### config.mk
export PLATFORM = ihp-sg13g2
export DESIGN_NAME = data_memory_pipelined_flat
export DESIGN_NICKNAME = d
export VERILOG_FILES = /design/src/rtl/data_memory_pipelined_if.sv /design/src/rtl/data_memory_pipelined.sv /design/src/flat_wrapper.sv
export SDC_FILE = /design/constraint.sdc
export NUM_CORES = 1
export LEC_CHECK = 0
export BUFFER_PORTS_ARGS = -buffer_cell sg13g2_buf_2
export CAP_MARGIN = 5
export CORE_MARGIN = 22
export CORE_UTILIZATION = 35
export CTS_BUF_LIST = sg13g2_buf_8
export DETAILED_ROUTE_END_ITERATION = 16
export HOLD_SLACK_MARGIN = 0.03
export PLACE_DENSITY = 0.53
export SLEW_MARGIN = 25
export SYNTH_ARGS = -nofsm -noshare
export SYNTH_HDL_FRONTEND = slang
export SYNTH_SLANG_ARGS = --single-unit
### constraint.sdc
create_clock -name clk -period 2 [get_ports clk]
set_input_delay 0.4 -clock clk [delete_from_list [all_inputs] [get_ports clk]]
set_output_delay 0.4 -clock clk [all_outputs]
set_load 0.01 [all_outputs]
### src/rtl/data_memory_pipelined_if.sv
// Request/response bundle for data_memory_pipelined: valid/ready request channel
// plus an in-order response channel that has no backpressure.
interface data_memory_pipelined_if #(
  parameter int DATA_W = 32,
  parameter int ADDR_W = 32
) ();
  logic                  req_valid;
  logic                  req_ready;
  logic                  req_we;
  logic [ADDR_W-1:0]     req_addr;
  logic [DATA_W-1:0]     req_wdata;
  logic [DATA_W/8-1:0]   req_be;
  logic                  rsp_valid;
  logic [DATA_W-1:0]     rsp_rdata;
  logic                  rsp_err;

  modport master (
    output req_valid, req_we, req_addr, req_wdata, req_be,
    input  req_ready, rsp_valid, rsp_rdata, rsp_err
  );

  modport slave (
    input  req_valid, req_we, req_addr, req_wdata, req_be,
    output req_ready, rsp_valid, rsp_rdata, rsp_err
  );
endinterface

### src/rtl/data_memory_pipelined.sv
// Word-addressed data memory with byte-enable writes, a zeroing sweep after reset,
// out-of-range error reporting and an in-order response pipeline of RD_LAT stages.
module data_memory_pipelined #(
  parameter int DATA_W = 32,
  parameter int DEPTH  = 32,
  parameter int ADDR_W = 32,
  parameter int RD_LAT = 1
) (
  input  logic                   clk,
  input  logic                   reset,
  data_memory_pipelined_if.slave bus,
  output logic                   busy
);
  localparam int NB    = DATA_W / 8;
  localparam int IDX_W = (DEPTH > 1) ? $clog2(DEPTH) : 1;

  typedef enum logic {CLEAR, RUN} state_t;

  state_t            state_reg;
  logic [IDX_W-1:0]  ptr_reg;
  logic [DATA_W-1:0] mem [DEPTH];

  logic              accept;
  logic              in_range;
  logic              wr_en;
  logic              rd_en;
  logic              clr_en;
  logic [IDX_W-1:0]  idx;

  // Stage k holds a response k+1 edges after acceptance; h marks "carries read data".
  logic [RD_LAT-1:0] v_pipe;
  logic [RD_LAT-1:0] e_pipe;
  logic [RD_LAT-1:0] h_pipe;
  logic [DATA_W-1:0] d_pipe [RD_LAT];

  assign bus.req_ready = (state_reg == RUN) && !reset;
  assign busy          = (state_reg == CLEAR) || reset;
  assign accept        = bus.req_valid && bus.req_ready;
  assign in_range      = bus.req_addr < ADDR_W'(DEPTH);
  assign idx           = bus.req_addr[IDX_W-1:0];
  assign wr_en         = accept && bus.req_we && in_range;
  assign rd_en         = accept && !bus.req_we && in_range;
  assign clr_en        = (state_reg == CLEAR) && !reset;

  always_ff @(posedge clk) begin
    if (reset) begin
      state_reg <= CLEAR;
      ptr_reg   <= '0;
    end else if (state_reg == CLEAR) begin
      ptr_reg <= ptr_reg + 1'b1;
      if (ptr_reg == IDX_W'(DEPTH - 1)) begin
        state_reg <= RUN;
      end
    end
  end

  // Reads sample the array before this edge's write lands, which is exactly
  // "all previously accepted writes" since only one request is taken per cycle.
  always_ff @(posedge clk) begin
    if (clr_en) begin
      mem[ptr_reg] <= '0;
    end else if (wr_en) begin
      for (int b = 0; b < NB; b++) begin
        if (bus.req_be[b]) begin
          mem[idx][8*b +: 8] <= bus.req_wdata[8*b +: 8];
        end
      end
    end
    if (rd_en) begin
      d_pipe[0] <= mem[idx];
    end
  end

  generate
    for (genvar gi = 0; gi < RD_LAT; gi++) begin : g_stage
      if (gi == 0) begin : g_head
        always_ff @(posedge clk) begin
          if (reset) begin
            v_pipe[0] <= 1'b0;
            e_pipe[0] <= 1'b0;
            h_pipe[0] <= 1'b0;
          end else begin
            v_pipe[0] <= accept;
            e_pipe[0] <= accept && !in_range;
            h_pipe[0] <= rd_en;
          end
        end
      end else begin : g_tail
        always_ff @(posedge clk) begin
          d_pipe[gi] <= d_pipe[gi-1];
          if (reset) begin
            v_pipe[gi] <= 1'b0;
            e_pipe[gi] <= 1'b0;
            h_pipe[gi] <= 1'b0;
          end else begin
            v_pipe[gi] <= v_pipe[gi-1];
            e_pipe[gi] <= e_pipe[gi-1];
            h_pipe[gi] <= h_pipe[gi-1];
          end
        end
      end
    end
  endgenerate

  // Gating with reset hides any in-flight response during the reset cycle itself.
  assign bus.rsp_valid = v_pipe[RD_LAT-1] && !reset;
  assign bus.rsp_err   = e_pipe[RD_LAT-1] && !reset;
  assign bus.rsp_rdata = (h_pipe[RD_LAT-1] && !reset) ? d_pipe[RD_LAT-1] : '0;
endmodule

### src/flat_wrapper.sv
// flat-port wrapper written by rule: the top's interface ports become plain ports
module data_memory_pipelined_flat 
#(
  parameter int DATA_W = 32,
  parameter int DEPTH  = 32,
  parameter int ADDR_W = 32,
  parameter int RD_LAT = 1
)
  (clk, reset, busy, bus_req_valid, bus_req_we, bus_req_addr, bus_req_wdata, bus_req_be, bus_req_ready, bus_rsp_valid, bus_rsp_rdata, bus_rsp_err);
  data_memory_pipelined_if #(.DATA_W(DATA_W), .ADDR_W(ADDR_W)) bus_i ();
  input  logic clk;
  input  logic reset;
  output logic busy;
  input wire logic [$bits(bus_i.req_valid)-1:0] bus_req_valid;
  input wire logic [$bits(bus_i.req_we)-1:0] bus_req_we;
  input wire logic [$bits(bus_i.req_addr)-1:0] bus_req_addr;
  input wire logic [$bits(bus_i.req_wdata)-1:0] bus_req_wdata;
  input wire logic [$bits(bus_i.req_be)-1:0] bus_req_be;
  output wire logic [$bits(bus_i.req_ready)-1:0] bus_req_ready;
  output wire logic [$bits(bus_i.rsp_valid)-1:0] bus_rsp_valid;
  output wire logic [$bits(bus_i.rsp_rdata)-1:0] bus_rsp_rdata;
  output wire logic [$bits(bus_i.rsp_err)-1:0] bus_rsp_err;
  assign bus_i.req_valid = bus_req_valid;
  assign bus_i.req_we = bus_req_we;
  assign bus_i.req_addr = bus_req_addr;
  assign bus_i.req_wdata = bus_req_wdata;
  assign bus_i.req_be = bus_req_be;
  assign bus_req_ready = bus_i.req_ready;
  assign bus_rsp_valid = bus_i.rsp_valid;
  assign bus_rsp_rdata = bus_i.rsp_rdata;
  assign bus_rsp_err = bus_i.rsp_err;
  data_memory_pipelined #(.DATA_W(DATA_W), .DEPTH(DEPTH), .ADDR_W(ADDR_W), .RD_LAT(RD_LAT)) u_core (.clk(clk), .reset(reset), .bus(bus_i), .busy(busy));
endmodule
* Word level (Yosys, flattened, before mapping)
Memory sizes are Yosys's and may differ from the RTL's.
Index checks and enable logic that the tools add are counted.
** Word-level totals
- Memory bits (read-only) :: 0
- Logic and storage cells :: 53
- Flip-flop bits (word level) :: 9
- Output and inout port bits :: 36
- RAM bits :: 1056
- Latch bits :: 0
- Memories kept :: 2
** Memories
- u_core.mem :: depth 32, width 32, read ports 1, clocked after memory_dff 0, wr ports 1, line data_memory_pipelined.sv:21 : logic [DATA_W-1:0] mem [DEPTH];
- u_core.d_pipe :: depth 1, width 32, read ports 1, clocked after memory_dff 0, wr ports 1, line data_memory_pipelined.sv:34 : logic [DATA_W-1:0] d_pipe [RD_LAT];
** Cells by class
- Add/subtract/negate cells :: 1
- $mul :: 0
- Order comparisons :: 1
- Equal/unequal tests :: 1
- Shift-type cells :: 0
- Bitwise operators :: 1
- Divide/modulo/power cells :: 0
- Muxes and demuxes :: 26
- Reductions and logical operators :: 16
** Operators by type and width (count)
- 2-to-1 mux 32 bit :: 2
- less-than comparator 32 x 6 -> 1 bit (second input constant) :: 1
- OR reduction 32 bit :: 1
- 2-to-1 mux 1 bit :: 22
- logical AND 1 bit :: 11
- adder 5 x 1 -> 5 bit (second input constant) :: 1
- == test 5 bit (second input constant) :: 1
- 2-to-1 mux 5 bit :: 1
- 2-to-1 mux 4 bit :: 1
- zero test 1 bit :: 3
- logical OR 1 bit :: 1
- NOT 1 bit :: 1

* Depth between registers and ports, before layout
Gate-level depths: netlist (run 1).
- Depth in word-level cells :: 10
- Depth in mapped cells :: 13
- Depth with buffers taken out :: 6

* Worst setup path after synthesis (run 1)
OpenSTA, ideal clock, no wires.
- Kind :: input to register
- From :: input port bus_req_addr[23]
- To :: memory u_core.mem[22][0]
- Cell stages on the path :: 11
- Data arrival time :: 1.753 ns
- Setup slack :: 0.126 ns
- Library setup time :: 0.122 ns
- Cell sequence :: nor4_2 nand4_1 buf_4 nor4_2 buf_8 mux2_2 buf_8 buf_16 nand3_1 buf_4 mux2_1
** Between the ends
- Longest elaborated chain between the ends :: 7
- Elaborated cells on any way between the ends :: 18
- Those cells by class :: order compare: 1; mux: 15; reduce/logical: 2
** RTL lines
- from (decl) :: line flat_wrapper.sv:16 : input wire logic [$bits(bus_i.req_addr)-1:0] bus_req_addr;
- less-than comparator 32 x 6 -> 1 bit (*) :: line data_memory_pipelined.sv:39 : assign in_range = bus.req_addr < ADDR_W'(DEPTH);
- logical AND 1 bit (*) :: line data_memory_pipelined.sv:41 : assign wr_en = accept && bus.req_we && in_range;
- 2-to-1 mux 1 bit :: line data_memory_pipelined.sv:62 : end else if (wr_en) begin
- 2-to-1 mux 1 bit :: line data_memory_pipelined.sv:60 : if (clr_en) begin
- 2-to-1 mux 1 bit (not written as such) :: line data_memory_pipelined.sv:65 : mem[idx][8*b +: 8] <= bus.req_wdata[8*b +: 8];
- OR reduction 32 bit (no source line)
- 2-to-1 mux 32 bit (no source line), or another cell as far along
- to (decl) :: line data_memory_pipelined.sv:21
Every way passes the cells marked *; elsewhere a longest branch is shown, timed or not.

* Worst setup path after layout (run 1)
- From :: register u_core.state_reg
- To :: memory u_core.mem[4][25]
** Between the ends
- Longest elaborated chain between the ends :: 9
- Elaborated cells on any way between the ends :: 24
- Those cells by class :: mux: 17; bitwise: 1; reduce/logical: 6
** RTL lines
- from (decl) :: line data_memory_pipelined.sv:19 : state_t state_reg;
- from (signal assigned) :: line data_memory_pipelined.sv:47 : state_reg <= CLEAR;
- from (signal assigned) :: line data_memory_pipelined.sv:52 : state_reg <= RUN;
- logical AND 1 bit :: line data_memory_pipelined.sv:36 : assign bus.req_ready = (state_reg == RUN) && !reset;
- logical AND 1 bit :: line data_memory_pipelined.sv:38 : assign accept = bus.req_valid && bus.req_ready;
- logical AND 1 bit (2 in a row) :: line data_memory_pipelined.sv:41
- 2-to-1 mux 1 bit :: line data_memory_pipelined.sv:62
- 2-to-1 mux 1 bit :: line data_memory_pipelined.sv:60
- 2-to-1 mux 1 bit (not written as such) :: line data_memory_pipelined.sv:65
- OR reduction 32 bit (no source line)
- 2-to-1 mux 32 bit (no source line), or another cell as far along
Several ways; a longest one is shown, not always the timed one.

==> results of run 1 <==
logic make-up after synthesis:
| family | count (synthesis) | share of synthesized area |
|---|---|---|
| buffers and inverters | 463 | 0.06265 |
| AOI/OAI and AO/OA | 154 | 0.01599 |
| and+or+nand+nor | 412 | 0.04134 |
| muxes | 1342 | 0.3223 |
| xor gates and xnor gates | 4 | 0.0006199 |
| DFF | 1065 | 0.5571 |
| other | 1 | 0.00007749 |
timing repair:
action,in CTS,in global routing
setup buffers,6,1
gates resized for setup,7,12
hold buffers,0,0
setup endpoints to repair,135,651
hold endpoints to repair,0,0
pin swaps,2,3
final cells by class:
class | count | area share
Timing Repair Buffer | 799 | 0.1151
Tie cell | 1065 | 0.06826
Clock inverter | 3 | 0.0001602
Clock buffer | 190 | 0.03958
Sequential cell | 1065 | 0.4608
Multi-Input combinational cell | 1912 | 0.3152
Inverter | 17 | 0.0008172
worst min-delay path, cell delays in order:
cell and delay [ps]:
sg13g2_buf_2 70, sg13g2_nand2_2 30, sg13g2_buf_1 80, sg13g2_inv_1 30
through the flow:
step | utilization | hold slack [ps]
2_1_floorplan | - | 276.0
3_3_place_gp | 0.4084 | 287.7
3_5_place_dp | 0.4084 | 289.9
4_1_cts | 0.4258 | 49.76
5_1_grt | 0.4261 | 69.73
6_report | 0.4261 | 158.3
Yosys cell counts (all sizes together), types with 17 or more instances:
| cell | n | share of area |
|---|---|---|
| and2 | 101 | 0.0098 |
| a22oi | 35 | 0.0041 |
| inv | 17 | 0.00099 |
| nor2b | 55 | 0.0054 |
| mux4 | 292 | 0.12 |
| mux2 | 1050 | 0.20 |
| nand2 | 49 | 0.0038 |
| nand2b | 25 | 0.0024 |
| and3 | 54 | 0.0073 |
| nor3 | 31 | 0.0030 |
| buf | 446 | 0.062 |
| nor2 | 60 | 0.0046 |
| o21ai | 22 | 0.0021 |
| a21oi | 90 | 0.0087 |
| dfrbpq | 1065 | 0.56 |
| nand3 | 18 | 0.0017 |
where the power goes:
group          total [W]  internal (W)  switching [W]
sequential        0.0288        0.0288     0.00000413
combinational    0.00182      0.000977       0.000841
clock             0.0126       0.00702        0.00561
worst paths after layout:
path	from	depth (start not counted)	to	slack, ps
setup / recovery	u_core.state_reg	11	u_core.mem[4][25]	100
setup reg to reg	u_core.state_reg	11	u_core.mem[4][25]	100
hold / removal	bus_req_valid	4	u_core.v_pipe	160
hold reg to reg	u_core.d_pipe[0][13]	2	u_core.d_pipe[0][13]	300
layer usage:
layer   part of all wire  up-vias  GRT usage
Metal5          0.000073        -          0
Metal4            0.0072        2  0.0003155
Metal3              0.49      174     0.1411
Metal2              0.50    13428     0.1745
Metal1                 -    15826          -
==> results.rst, run 1 <==
.. list-table::
   :header-rows: 1

   * - Metric
     - Value
   * - Starting DRT DRC Count
     - 997
   * - Filler cells
     - 15.11k
   * - CTS tree
     - done
   * - Result of the run
     - finished, violations left
   * - Most common library cell in the layout ignoring fill and taps
     - sg13g2_tiehi
   * - Setup slack at placement
     - -417.2 ps
   * - Pwr dens
     - 381.8 nW/um2
   * - Number of top-level pins
     - 108
   * - Share of the cycle needed by the critical path after routing
     - 0.9524
   * - Worst max-slew margin expressed relative to the limit
     - 0.8061
   * - Number of clock sinks
     - 1065
   * - Vertical die dimension
     - 561.3 um
   * - Clk root buf
     - sg13g2_buf_8
   * - Cell Chain, Critical Path
     - nor2b_2 > nand3_1 > buf_8 > nor4_2 > buf_8 > buf_2 > mux2_2 > buf_4 > nor3_1 > buf_8 > mux2_1
   * - Crit path top cell by count
     - sg13g2_buf_8
   * - Most frequent cells in the layout
     - sg13g2_tiehi, sg13g2_dfrbpq_1, sg13g2_mux2_1
   * - Estimated wirelength of the detail-placed design
     - 141700 um
   * - Metal4 routed wirelength
     - 1381 um
   * - Max reg flops
     - 1024
   * - Share of cells above drive strength 1
     - 0.1738
   * - GRT Total Usage
     - 0.07832
   * - Cell Area, Placed
     - 108500 um2
   * - Dominant synthesized flop cell
     - sg13g2_dfrbpq_1
   * - Class of the tightest hold or removal check
     - in -> reg
   * - Remaining antenna violation count
     - 0
   * - Metal3 wire len
     - 93480 um
   * - Wire length of the first global-routing pass
     - 274900 um
   * - Buffers and inverters on the worst path
     - 5
   * - X dimension of the die
     - 561.3 um
   * - CP Max Fanout
     - 8
   * - DRT Metal2 WL
     - 96050 um
   * - Area growth, synth to finish
     - 20.90%
   * - Crit-path leading delay family
     - buffers and inverters
   * - Number of DRC violations after detailed routing
     - 0
   * - Number of max-fanout violations in the final report
     - 1
   * - Final instance area
     - 113200 um2
   * - Max Clk Rate
     - 0.5250 GHz
   * - Total global routing overflow
     - 0
   * - Vias per std cell
     - 5.827
   * - Violated checks
     - fanout limit
   * - Total count of max-transition violations in the final report
     - 0
   * - Slowest Stage Delay on Critical Path
     - 210 ps
   * - Unrepaired setup endpoints after global routing
     - true
   * - Multi-input gate area in the final layout
     - 35690 um2
   * - Initial Util
     - 0.3524
   * - Largest net degree at the start of global routing
     - 17
   * - Clock transition at the registers of the reported paths
     - 30 ps
   * - Min setup slack post-route
     - 95.25 ps
   * - Setup TNS
     - 0 ps
   * - Data required time of the critical path
     - 2370 ps
   * - Area of the placeable core
     - 265800 um2
   * - Setup Viol. Count Final
     - 0
   * - Number of placement rows
     - 136
   * - Nets@finish
     - 5115
   * - Initial antenna violation count
     - 1
   * - Tap cell instance count
     - 0
   * - Fin. Hold Viols
     - 0
   * - Minimum period implied by the final worst setup slack
     - 1905 ps
   * - Endpoint arrival time on the critical path
     - 2270 ps
   * - Fin cells
     - 5051
   * - Area taken by flip-flops and latches
     - 52170 um2
   * - Actual slew at the worst max-slew pin
     - 486.2 ps
   * - Number of distinct library cells after synthesis
     - 33
   * - Kind of critical path
     - reg -> reg
   * - Worst clock skew
     - 15.58 ps
   * - Number of search-and-repair iterations in the first detailed-routing pass
     - 5
   * - Maximum ir drop on the vdd rail
     - 10.11 mV
   * - Total clock buffers created by CTS
     - 183
   * - Max-capacitance violation count
     - 0
   * - Syn avg cell area
     - 27.22 um2
   * - Die area
     - 315100 um2
   * - Leakage power
     - 10360 nW
   * - Kind of start point of the critical path
     - register
   * - Sequential-to-total area share from yosys stat
     - 0.5571
   * - Overall Power
     - 0.04323 W
   * - Number of buffers on the longest clock path
     - 4
   * - Routed wire length
     - 190900 um
   * - CTS H-tree lvls
     - 5
   * - Routed via count
     - 29.43k
   * - Yosys synthesis warning count
     - 1
   * - Summed instance area of the synthesized netlist
     - 93660 um2
   * - Inserted Diodes
     - 0
   * - Post-detailed-route wirelength per cell
     - 37.80 um
   * - Synthesized instance count
     - 3441
   * - Critical Path End Type
     - register
   * - Final weighted congestion in routability-driven placement
     - 0.4808
   * - Cell total after placement
     - 4851
   * - Cell at the slowest stage of the critical path
     - sg13g2_dfrbpq_2
   * - Clock insertion delay at the later pin of the skew report
     - 490 ps
   * - Vias in the first global route
     - 33.18k
   * - Number of flip-flops and latches in the synthesized netlist
     - 1065
   * - Number of port buffers
     - 107
Note: power is estimated with default switching activity, not from simulation.
==> run 2: changes to the inputs <==
CORE_UTILIZATION = 63   (was 35)
PLACE_DENSITY = 0.86   (was 0.53)
==> run 2 against run 1 <==
The run still ends with fanout limit unresolved. Utilization is 33 points higher. Final area shrank 1.6%. Wire length decreased by 7.4%. Setup slack better by 27 ps. Combinational power fell by 4%. Clock power hardly changed. Flip-flop and latch count stayed put. Critical path type unchanged. Critical endpoint is now u_core.mem[0][16].
==> results.rst, run 2 (synthesis gave the netlist of run 1 again) <==
.. list-table::
   :header-rows: 1

   * - Metric
     - Value
   * - Result of the run
     - finished, violations left
   * - Violated checks
     - fanout limit
   * - Clock transition at the registers of the reported paths
     - 30 ps
   * - Vertical die dimension
     - 429.6 um
   * - Maximum ir drop on the vdd rail
     - 7.781 mV
   * - Vias per std cell
     - 6.131
   * - Slowest Stage Delay on Critical Path
     - 230 ps
   * - Data required time of the critical path
     - 2320 ps
   * - Minimum period implied by the final worst setup slack
     - 1878 ps
   * - Die area
     - 184500 um2
   * - Leakage power
     - 3170 nW
   * - Max reg flops
     - 1024
   * - Area growth, synth to finish
     - 18.93%
   * - Max Clk Rate
     - 0.5325 GHz
   * - Number of max-fanout violations in the final report
     - 1
   * - Pwr dens
     - 385.4 nW/um2
   * - Cell at the slowest stage of the critical path
     - sg13g2_nor3_1
   * - Routed via count
     - 30.55k
   * - Setup Viol. Count Final
     - 0
   * - Remaining antenna violation count
     - 0
   * - Initial antenna violation count
     - 1
   * - Number of DRC violations after detailed routing
     - 0
   * - Number of clock sinks
     - 1065
   * - Worst max-slew margin expressed relative to the limit
     - 0.8404
   * - Unrepaired setup endpoints after global routing
     - true
   * - Setup TNS
     - 0 ps
   * - Utilization after layout
     - 0.7569
   * - Cell Chain, Critical Path
     - nor2b_2 > nand3_1 > buf_4 > nor4_2 > buf_8 > mux2_1 > buf_2 > nor3_1 > buf_8 > mux2_1
   * - Total clock buffers created by CTS
     - 183
   * - Number of top-level pins
     - 108
   * - CTS H-tree lvls
     - 5
   * - Starting DRT DRC Count
     - 1495
   * - Nets@finish
     - 5049
   * - CP Max Fanout
     - 8
   * - Number of search-and-repair iterations in the first detailed-routing pass
     - 5
   * - Setup slack at placement
     - -281.8 ps
   * - Share of the cycle needed by the critical path after routing
     - 0.9389
   * - Fin cells
     - 4983
   * - Critical Path End Type
     - register
   * - Worst clock skew
     - 22.75 ps
   * - Initial Util
     - 0.6365
   * - Number of buffers on the longest clock path
     - 4
   * - Metal3 wire len
     - 78900 um
   * - Share of cells above drive strength 1
     - 0.1640
   * - DRT Metal2 WL
     - 93740 um
   * - Clock insertion delay at the later pin of the skew report
     - 460 ps
   * - Min setup slack post-route
     - 122.2 ps
   * - Post-detailed-route wirelength per cell
     - 35.49 um
   * - CTS Hold Buffers Added
     - 0
   * - X dimension of the die
     - 429.6 um
   * - Max-capacitance violation count
     - 0
   * - Fin. Hold Viols
     - 0
   * - Metal4 routed wirelength
     - 4172 um
   * - Vias in the first global route
     - 33.36k
   * - Total count of max-transition violations in the final report
     - 0
   * - Wire length of the first global-routing pass
     - 262300 um
   * - Number of placement rows
     - 101
   * - Most frequent cells in the layout
     - sg13g2_dfrbpq_1, sg13g2_tiehi, sg13g2_mux2_1
   * - Endpoint arrival time on the critical path
     - 2200 ps
   * - Number of port buffers
     - 107
   * - CTS tree
     - done
   * - Total global routing overflow
     - 0
   * - Cts repair resizes
     - 0
   * - Inserted Diodes
     - 0
   * - Clk root buf
     - sg13g2_buf_8
   * - Tap cell instance count
     - 0
   * - Largest net degree at the start of global routing
     - 17
   * - Area of the placeable core
     - 147200 um2
   * - Final weighted congestion in routability-driven placement
     - 0.4978
   * - Class of the tightest hold or removal check
     - in -> reg
   * - Kind of critical path
     - reg -> reg
   * - Routed wire length
     - 176900 um
   * - Cell total after placement
     - 4792
   * - Estimated wirelength of the detail-placed design
     - 131000 um
   * - Kind of start point of the critical path
     - register
   * - GRT Total Usage
     - 0.1225
   * - Number of setup buffers added after CTS
     - 0
   * - Actual slew at the worst max-slew pin
     - 400.1 ps
-- run 2: worst max-delay path, delay by kind of cell, from the launching register on --
family                 cells  cell delay (ps)
muxes                      2              340
and+or+nand+nor            4              670
buffers and inverters      4              540
DFF                        1              190
-- run 2: metal layers --
| metal | vias to the layer above | share of wire | track usage |
|---|---|---|---|
| Metal1 | 15690 | - | - |
| Metal2 | 14308 | 0.53 | 0.2979 |
| Metal3 | 546 | 0.45 | 0.1997 |
| Metal4 | 6 | 0.024 | 0.001747 |
| Metal5 | - | 0.00029 | 0 |
-- run 2: path summary, 6_finish.rpt --
path                        start  slack, ps  cells past startpoint                    to
max              u_core.state_reg        120                     10     u_core.mem[0][16]
min                 bus_req_valid        210                      4         u_core.v_pipe
max reg2reg      u_core.state_reg        120                     10     u_core.mem[0][16]
min reg2reg  u_core.d_pipe[0][13]        300                      2  u_core.d_pipe[0][13]
-- run 2: final cells by class --
class | count | area, um2
flip-flops and latches | 1065 | 52170
clock inverters | 2 | 23.59
inverters | 17 | 92.53
repair buffers | 733 | 11240
clock buffers | 189 | 4458
multi-input cells | 1912 | 35670
fillers | 5205 | 35770
tie cells | 1065 | 7729
-- run 2: power breakdown --
part           total, W  switching, W  internal, W
clock            0.0124       0.00541      0.00698
sequential       0.0288    0.00000472       0.0288
combinational   0.00175      0.000822     0.000925
total            0.0429       0.00624       0.0367
-- run 2: stage by stage --
| stage | total power (W) | hold slack, ps | area (um2) |
|---|---|---|---|
| floorplan | 0.03033 | 276.0 | 101400 |
| global placement | 0.03074 | 287.8 | 106800 |
| detailed placement | 0.03076 | 290.2 | 106800 |
| CTS | 0.04282 | 127.3 | 111300 |
| global route | 0.04374 | 119.6 | 111400 |
| finish | 0.04292 | 207.9 | 111400 |
==> run 3: changes to the inputs <==
PLACE_DENSITY = 0.93   (was 0.86)
==> run 3 against run 2 <==
The run still ends with fanout limit unresolved. Clock power barely moved. Non-clock buffer count grew 1. Combinational power grew 5%. First-iteration DRC count increased by 76%. Highest routed layer unchanged. Global-route usage up 1.7 points. Die area did not move.
==> results.rst, run 3 (synthesis gave the netlist of run 1 again) <==
.. list-table::
   :header-rows: 1

   * - Metric
     - Value
   * - Result of the run
     - finished, violations left
   * - Violated checks
     - fanout limit
   * - Total clock buffers created by CTS
     - 183
   * - Fin cells
     - 4984
   * - Number of top-level pins
     - 108
   * - Area growth, synth to finish
     - 18.50%
   * - Capture point of the critical path
     - u_core.mem[12][18]
   * - Max-capacitance violation count
     - 0
   * - Clock transition at the registers of the reported paths
     - 40 ps
   * - Worst max-slew margin expressed relative to the limit
     - 0.8136
   * - Vertical die dimension
     - 429.6 um
   * - Tap cell instance count
     - 0
   * - Most common library cell in the layout ignoring fill and taps
     - sg13g2_tiehi
   * - Routed wire length
     - 205600 um
   * - Worst clock skew
     - 23.86 ps
   * - Vias in the first global route
     - 35.22k
   * - Pwr dens
     - 390.1 nW/um2
   * - Worst R2R Setup Slack
     - 60 ps
   * - Die area
     - 184500 um2
   * - GRT Total Usage
     - 0.1397
   * - Cell total after placement
     - 4788
   * - Inserted Diodes
     - 0
   * - Number of placement rows
     - 101
   * - Total count of max-transition violations in the final report
     - 0
   * - Share of the cycle needed by the critical path after routing
     - 0.9690
   * - Kind of critical path
     - reg -> reg
   * - Clock insertion delay at the later pin of the skew report
     - 460 ps
   * - Remaining antenna violation count
     - 0
   * - DRT Metal2 WL
     - 108000 um
   * - CTS tree
     - done
   * - Filler cells
     - 4836
   * - Initial antenna violation count
     - 0
   * - Worst reg2reg path startpoint
     - u_core.state_reg
   * - Nets@finish
     - 5050
   * - RR Endpoint
     - u_core.mem[12][18]
   * - CP Max Fanout
     - 8
   * - Overall Power
     - 0.04329 W
   * - Routed via count
     - 34.24k
   * - CTS Hold Buffers Added
     - 0
   * - Area of the placeable core
     - 147200 um2
   * - Number of max-fanout violations in the final report
     - 1
   * - Number of buffers on the longest clock path
     - 4
   * - Metal4 routed wirelength
     - 14290 um
   * - Maximum ir drop on the vdd rail
     - 20.84 mV
   * - Leakage power
     - 3259 nW
   * - Fin. Hold Viols
     - 0
   * - CTS H-tree lvls
     - 5
   * - Minimum period implied by the final worst setup slack
     - 1938 ps
   * - Final instance area
     - 111000 um2
   * - Most frequent cells in the layout
     - sg13g2_tiehi, sg13g2_dfrbpq_1, sg13g2_mux2_1
   * - Setup Viol. Count Final
     - 0
   * - Number of port buffers
     - 107
   * - Estimated wirelength of the detail-placed design
     - 138200 um
   * - Depth of the most critical reg-to-reg path
     - 9
   * - Final weighted congestion in routability-driven placement
     - 0.5084
   * - Vias per std cell
     - 6.871
   * - Largest net degree at the start of global routing
     - 17
   * - Critical Path End Type
     - register
   * - Data required time of the critical path
     - 2330 ps
   * - Number of search-and-repair iterations in the first detailed-routing pass
     - 5
   * - Initial Util
     - 0.6365
   * - Number of clock sinks
     - 1065
   * - Utilization after layout
     - 0.7542
   * - Starting DRT DRC Count
     - 2635
   * - Wire length of the first global-routing pass
     - 296400 um
   * - Cell Area, Placed
     - 106300 um2
   * - X dimension of the die
     - 429.6 um
   * - Class of the tightest hold or removal check
     - in -> reg
   * - CP startpoint
     - u_core.state_reg
   * - Max Clk Rate
     - 0.5160 GHz
   * - Clk root buf
     - sg13g2_buf_8
   * - Actual slew at the worst max-slew pin
     - 467.3 ps
   * - Metal3 wire len
     - 83090 um
   * - Endpoint arrival time on the critical path
     - 2270 ps
   * - Max reg flops
     - 1024
   * - Total global routing overflow
     - 0
   * - Post-detailed-route wirelength per cell
     - 41.25 um
   * - Kind of start point of the critical path
     - register
   * - Share of cells above drive strength 1
     - 0.1613
   * - Number of DRC violations after detailed routing
     - 0
==> run 3: layout make-up <==
type,count,area (um2),area share
clock buffers,189,4458,0.04017
flip-flops and latches,1065,52170,0.4701
repair buffers,734,10830,0.09757
inverters,17,92.53,0.0008338
clock inverters,2,23.59,0.0002125
multi-input cells,1912,35670,0.3214
tie cells,1065,7729,0.06965
==> run 3: power breakdown <==
group | total, W | switching (W) | internal, W
clock network | 0.0127 | 0.00570 | 0.00699
registers | 0.0288 | 0.00000611 | 0.0288
logic | 0.00183 | 0.000898 | 0.000926
total | 0.0433 | 0.00661 | 0.0367
==> run 3: what timing repair did <==
action / 4_1_cts / 5_1_grt
endpoints found under the setup margin: 0 / 347
endpoints found under the hold margin: 0 / 0
setup buffers: 0 / 5
gates resized for setup: 0 / 14
==> run 3: metrics by stage <==
| step | hold WS, ps | TNS [ps] | worst slack [ps] |
|---|---|---|---|
| floorplan | 276.0 | 0 | 125.6 |
| global placement | 291.1 | -114870 | -284.8 |
| detailed placement | 294.8 | -174490 | -357.0 |
| CTS | 122.7 | 0 | 17.21 |
| global route | 115.3 | -15.77 | -15.77 |
| finish | 188.3 | 0 | 61.90 |
==> run 3: worst min path at each step <==
| stage | startpoint | endpoint | slack, ps | depth (start not counted) |
|---|---|---|---|---|
| floorplan | u_core.d_pipe[0][10] | u_core.d_pipe[0][10] | 280 | 2 |
| global placement | u_core.d_pipe[0][20] | u_core.d_pipe[0][20] | 290 | 2 |
| detailed placement | u_core.d_pipe[0][0] | u_core.d_pipe[0][0] | 290 | 2 |
| CTS | bus_req_valid | u_core.v_pipe | 120 | 4 |
| global route | bus_req_valid | u_core.v_pipe | 120 | 4 |
| finish | bus_req_valid | u_core.v_pipe | 190 | 4 |
==> run 3: per-layer routing <==
layer	track usage	vias up	part of all wire
Metal5	0.0001102	-	0.0012
Metal1	-	15690	-
Metal3	0.2050	1746	0.40
Metal2	0.3577	16771	0.53
Metal4	0.01250	36	0.070
==> run 3: critical path, cell delays in order, from the launching register on <==
cell and delay [ps]:
sg13g2_dfrbpq_2 210, sg13g2_nor2b_2 130, sg13g2_nand3_1 100, sg13g2_buf_4 110, sg13g2_or3_2 230, sg13g2_a221oi_1 230, sg13g2_buf_2 180, sg13g2_buf_2 130
sg13g2_and3_2 260, sg13g2_mux2_1 240
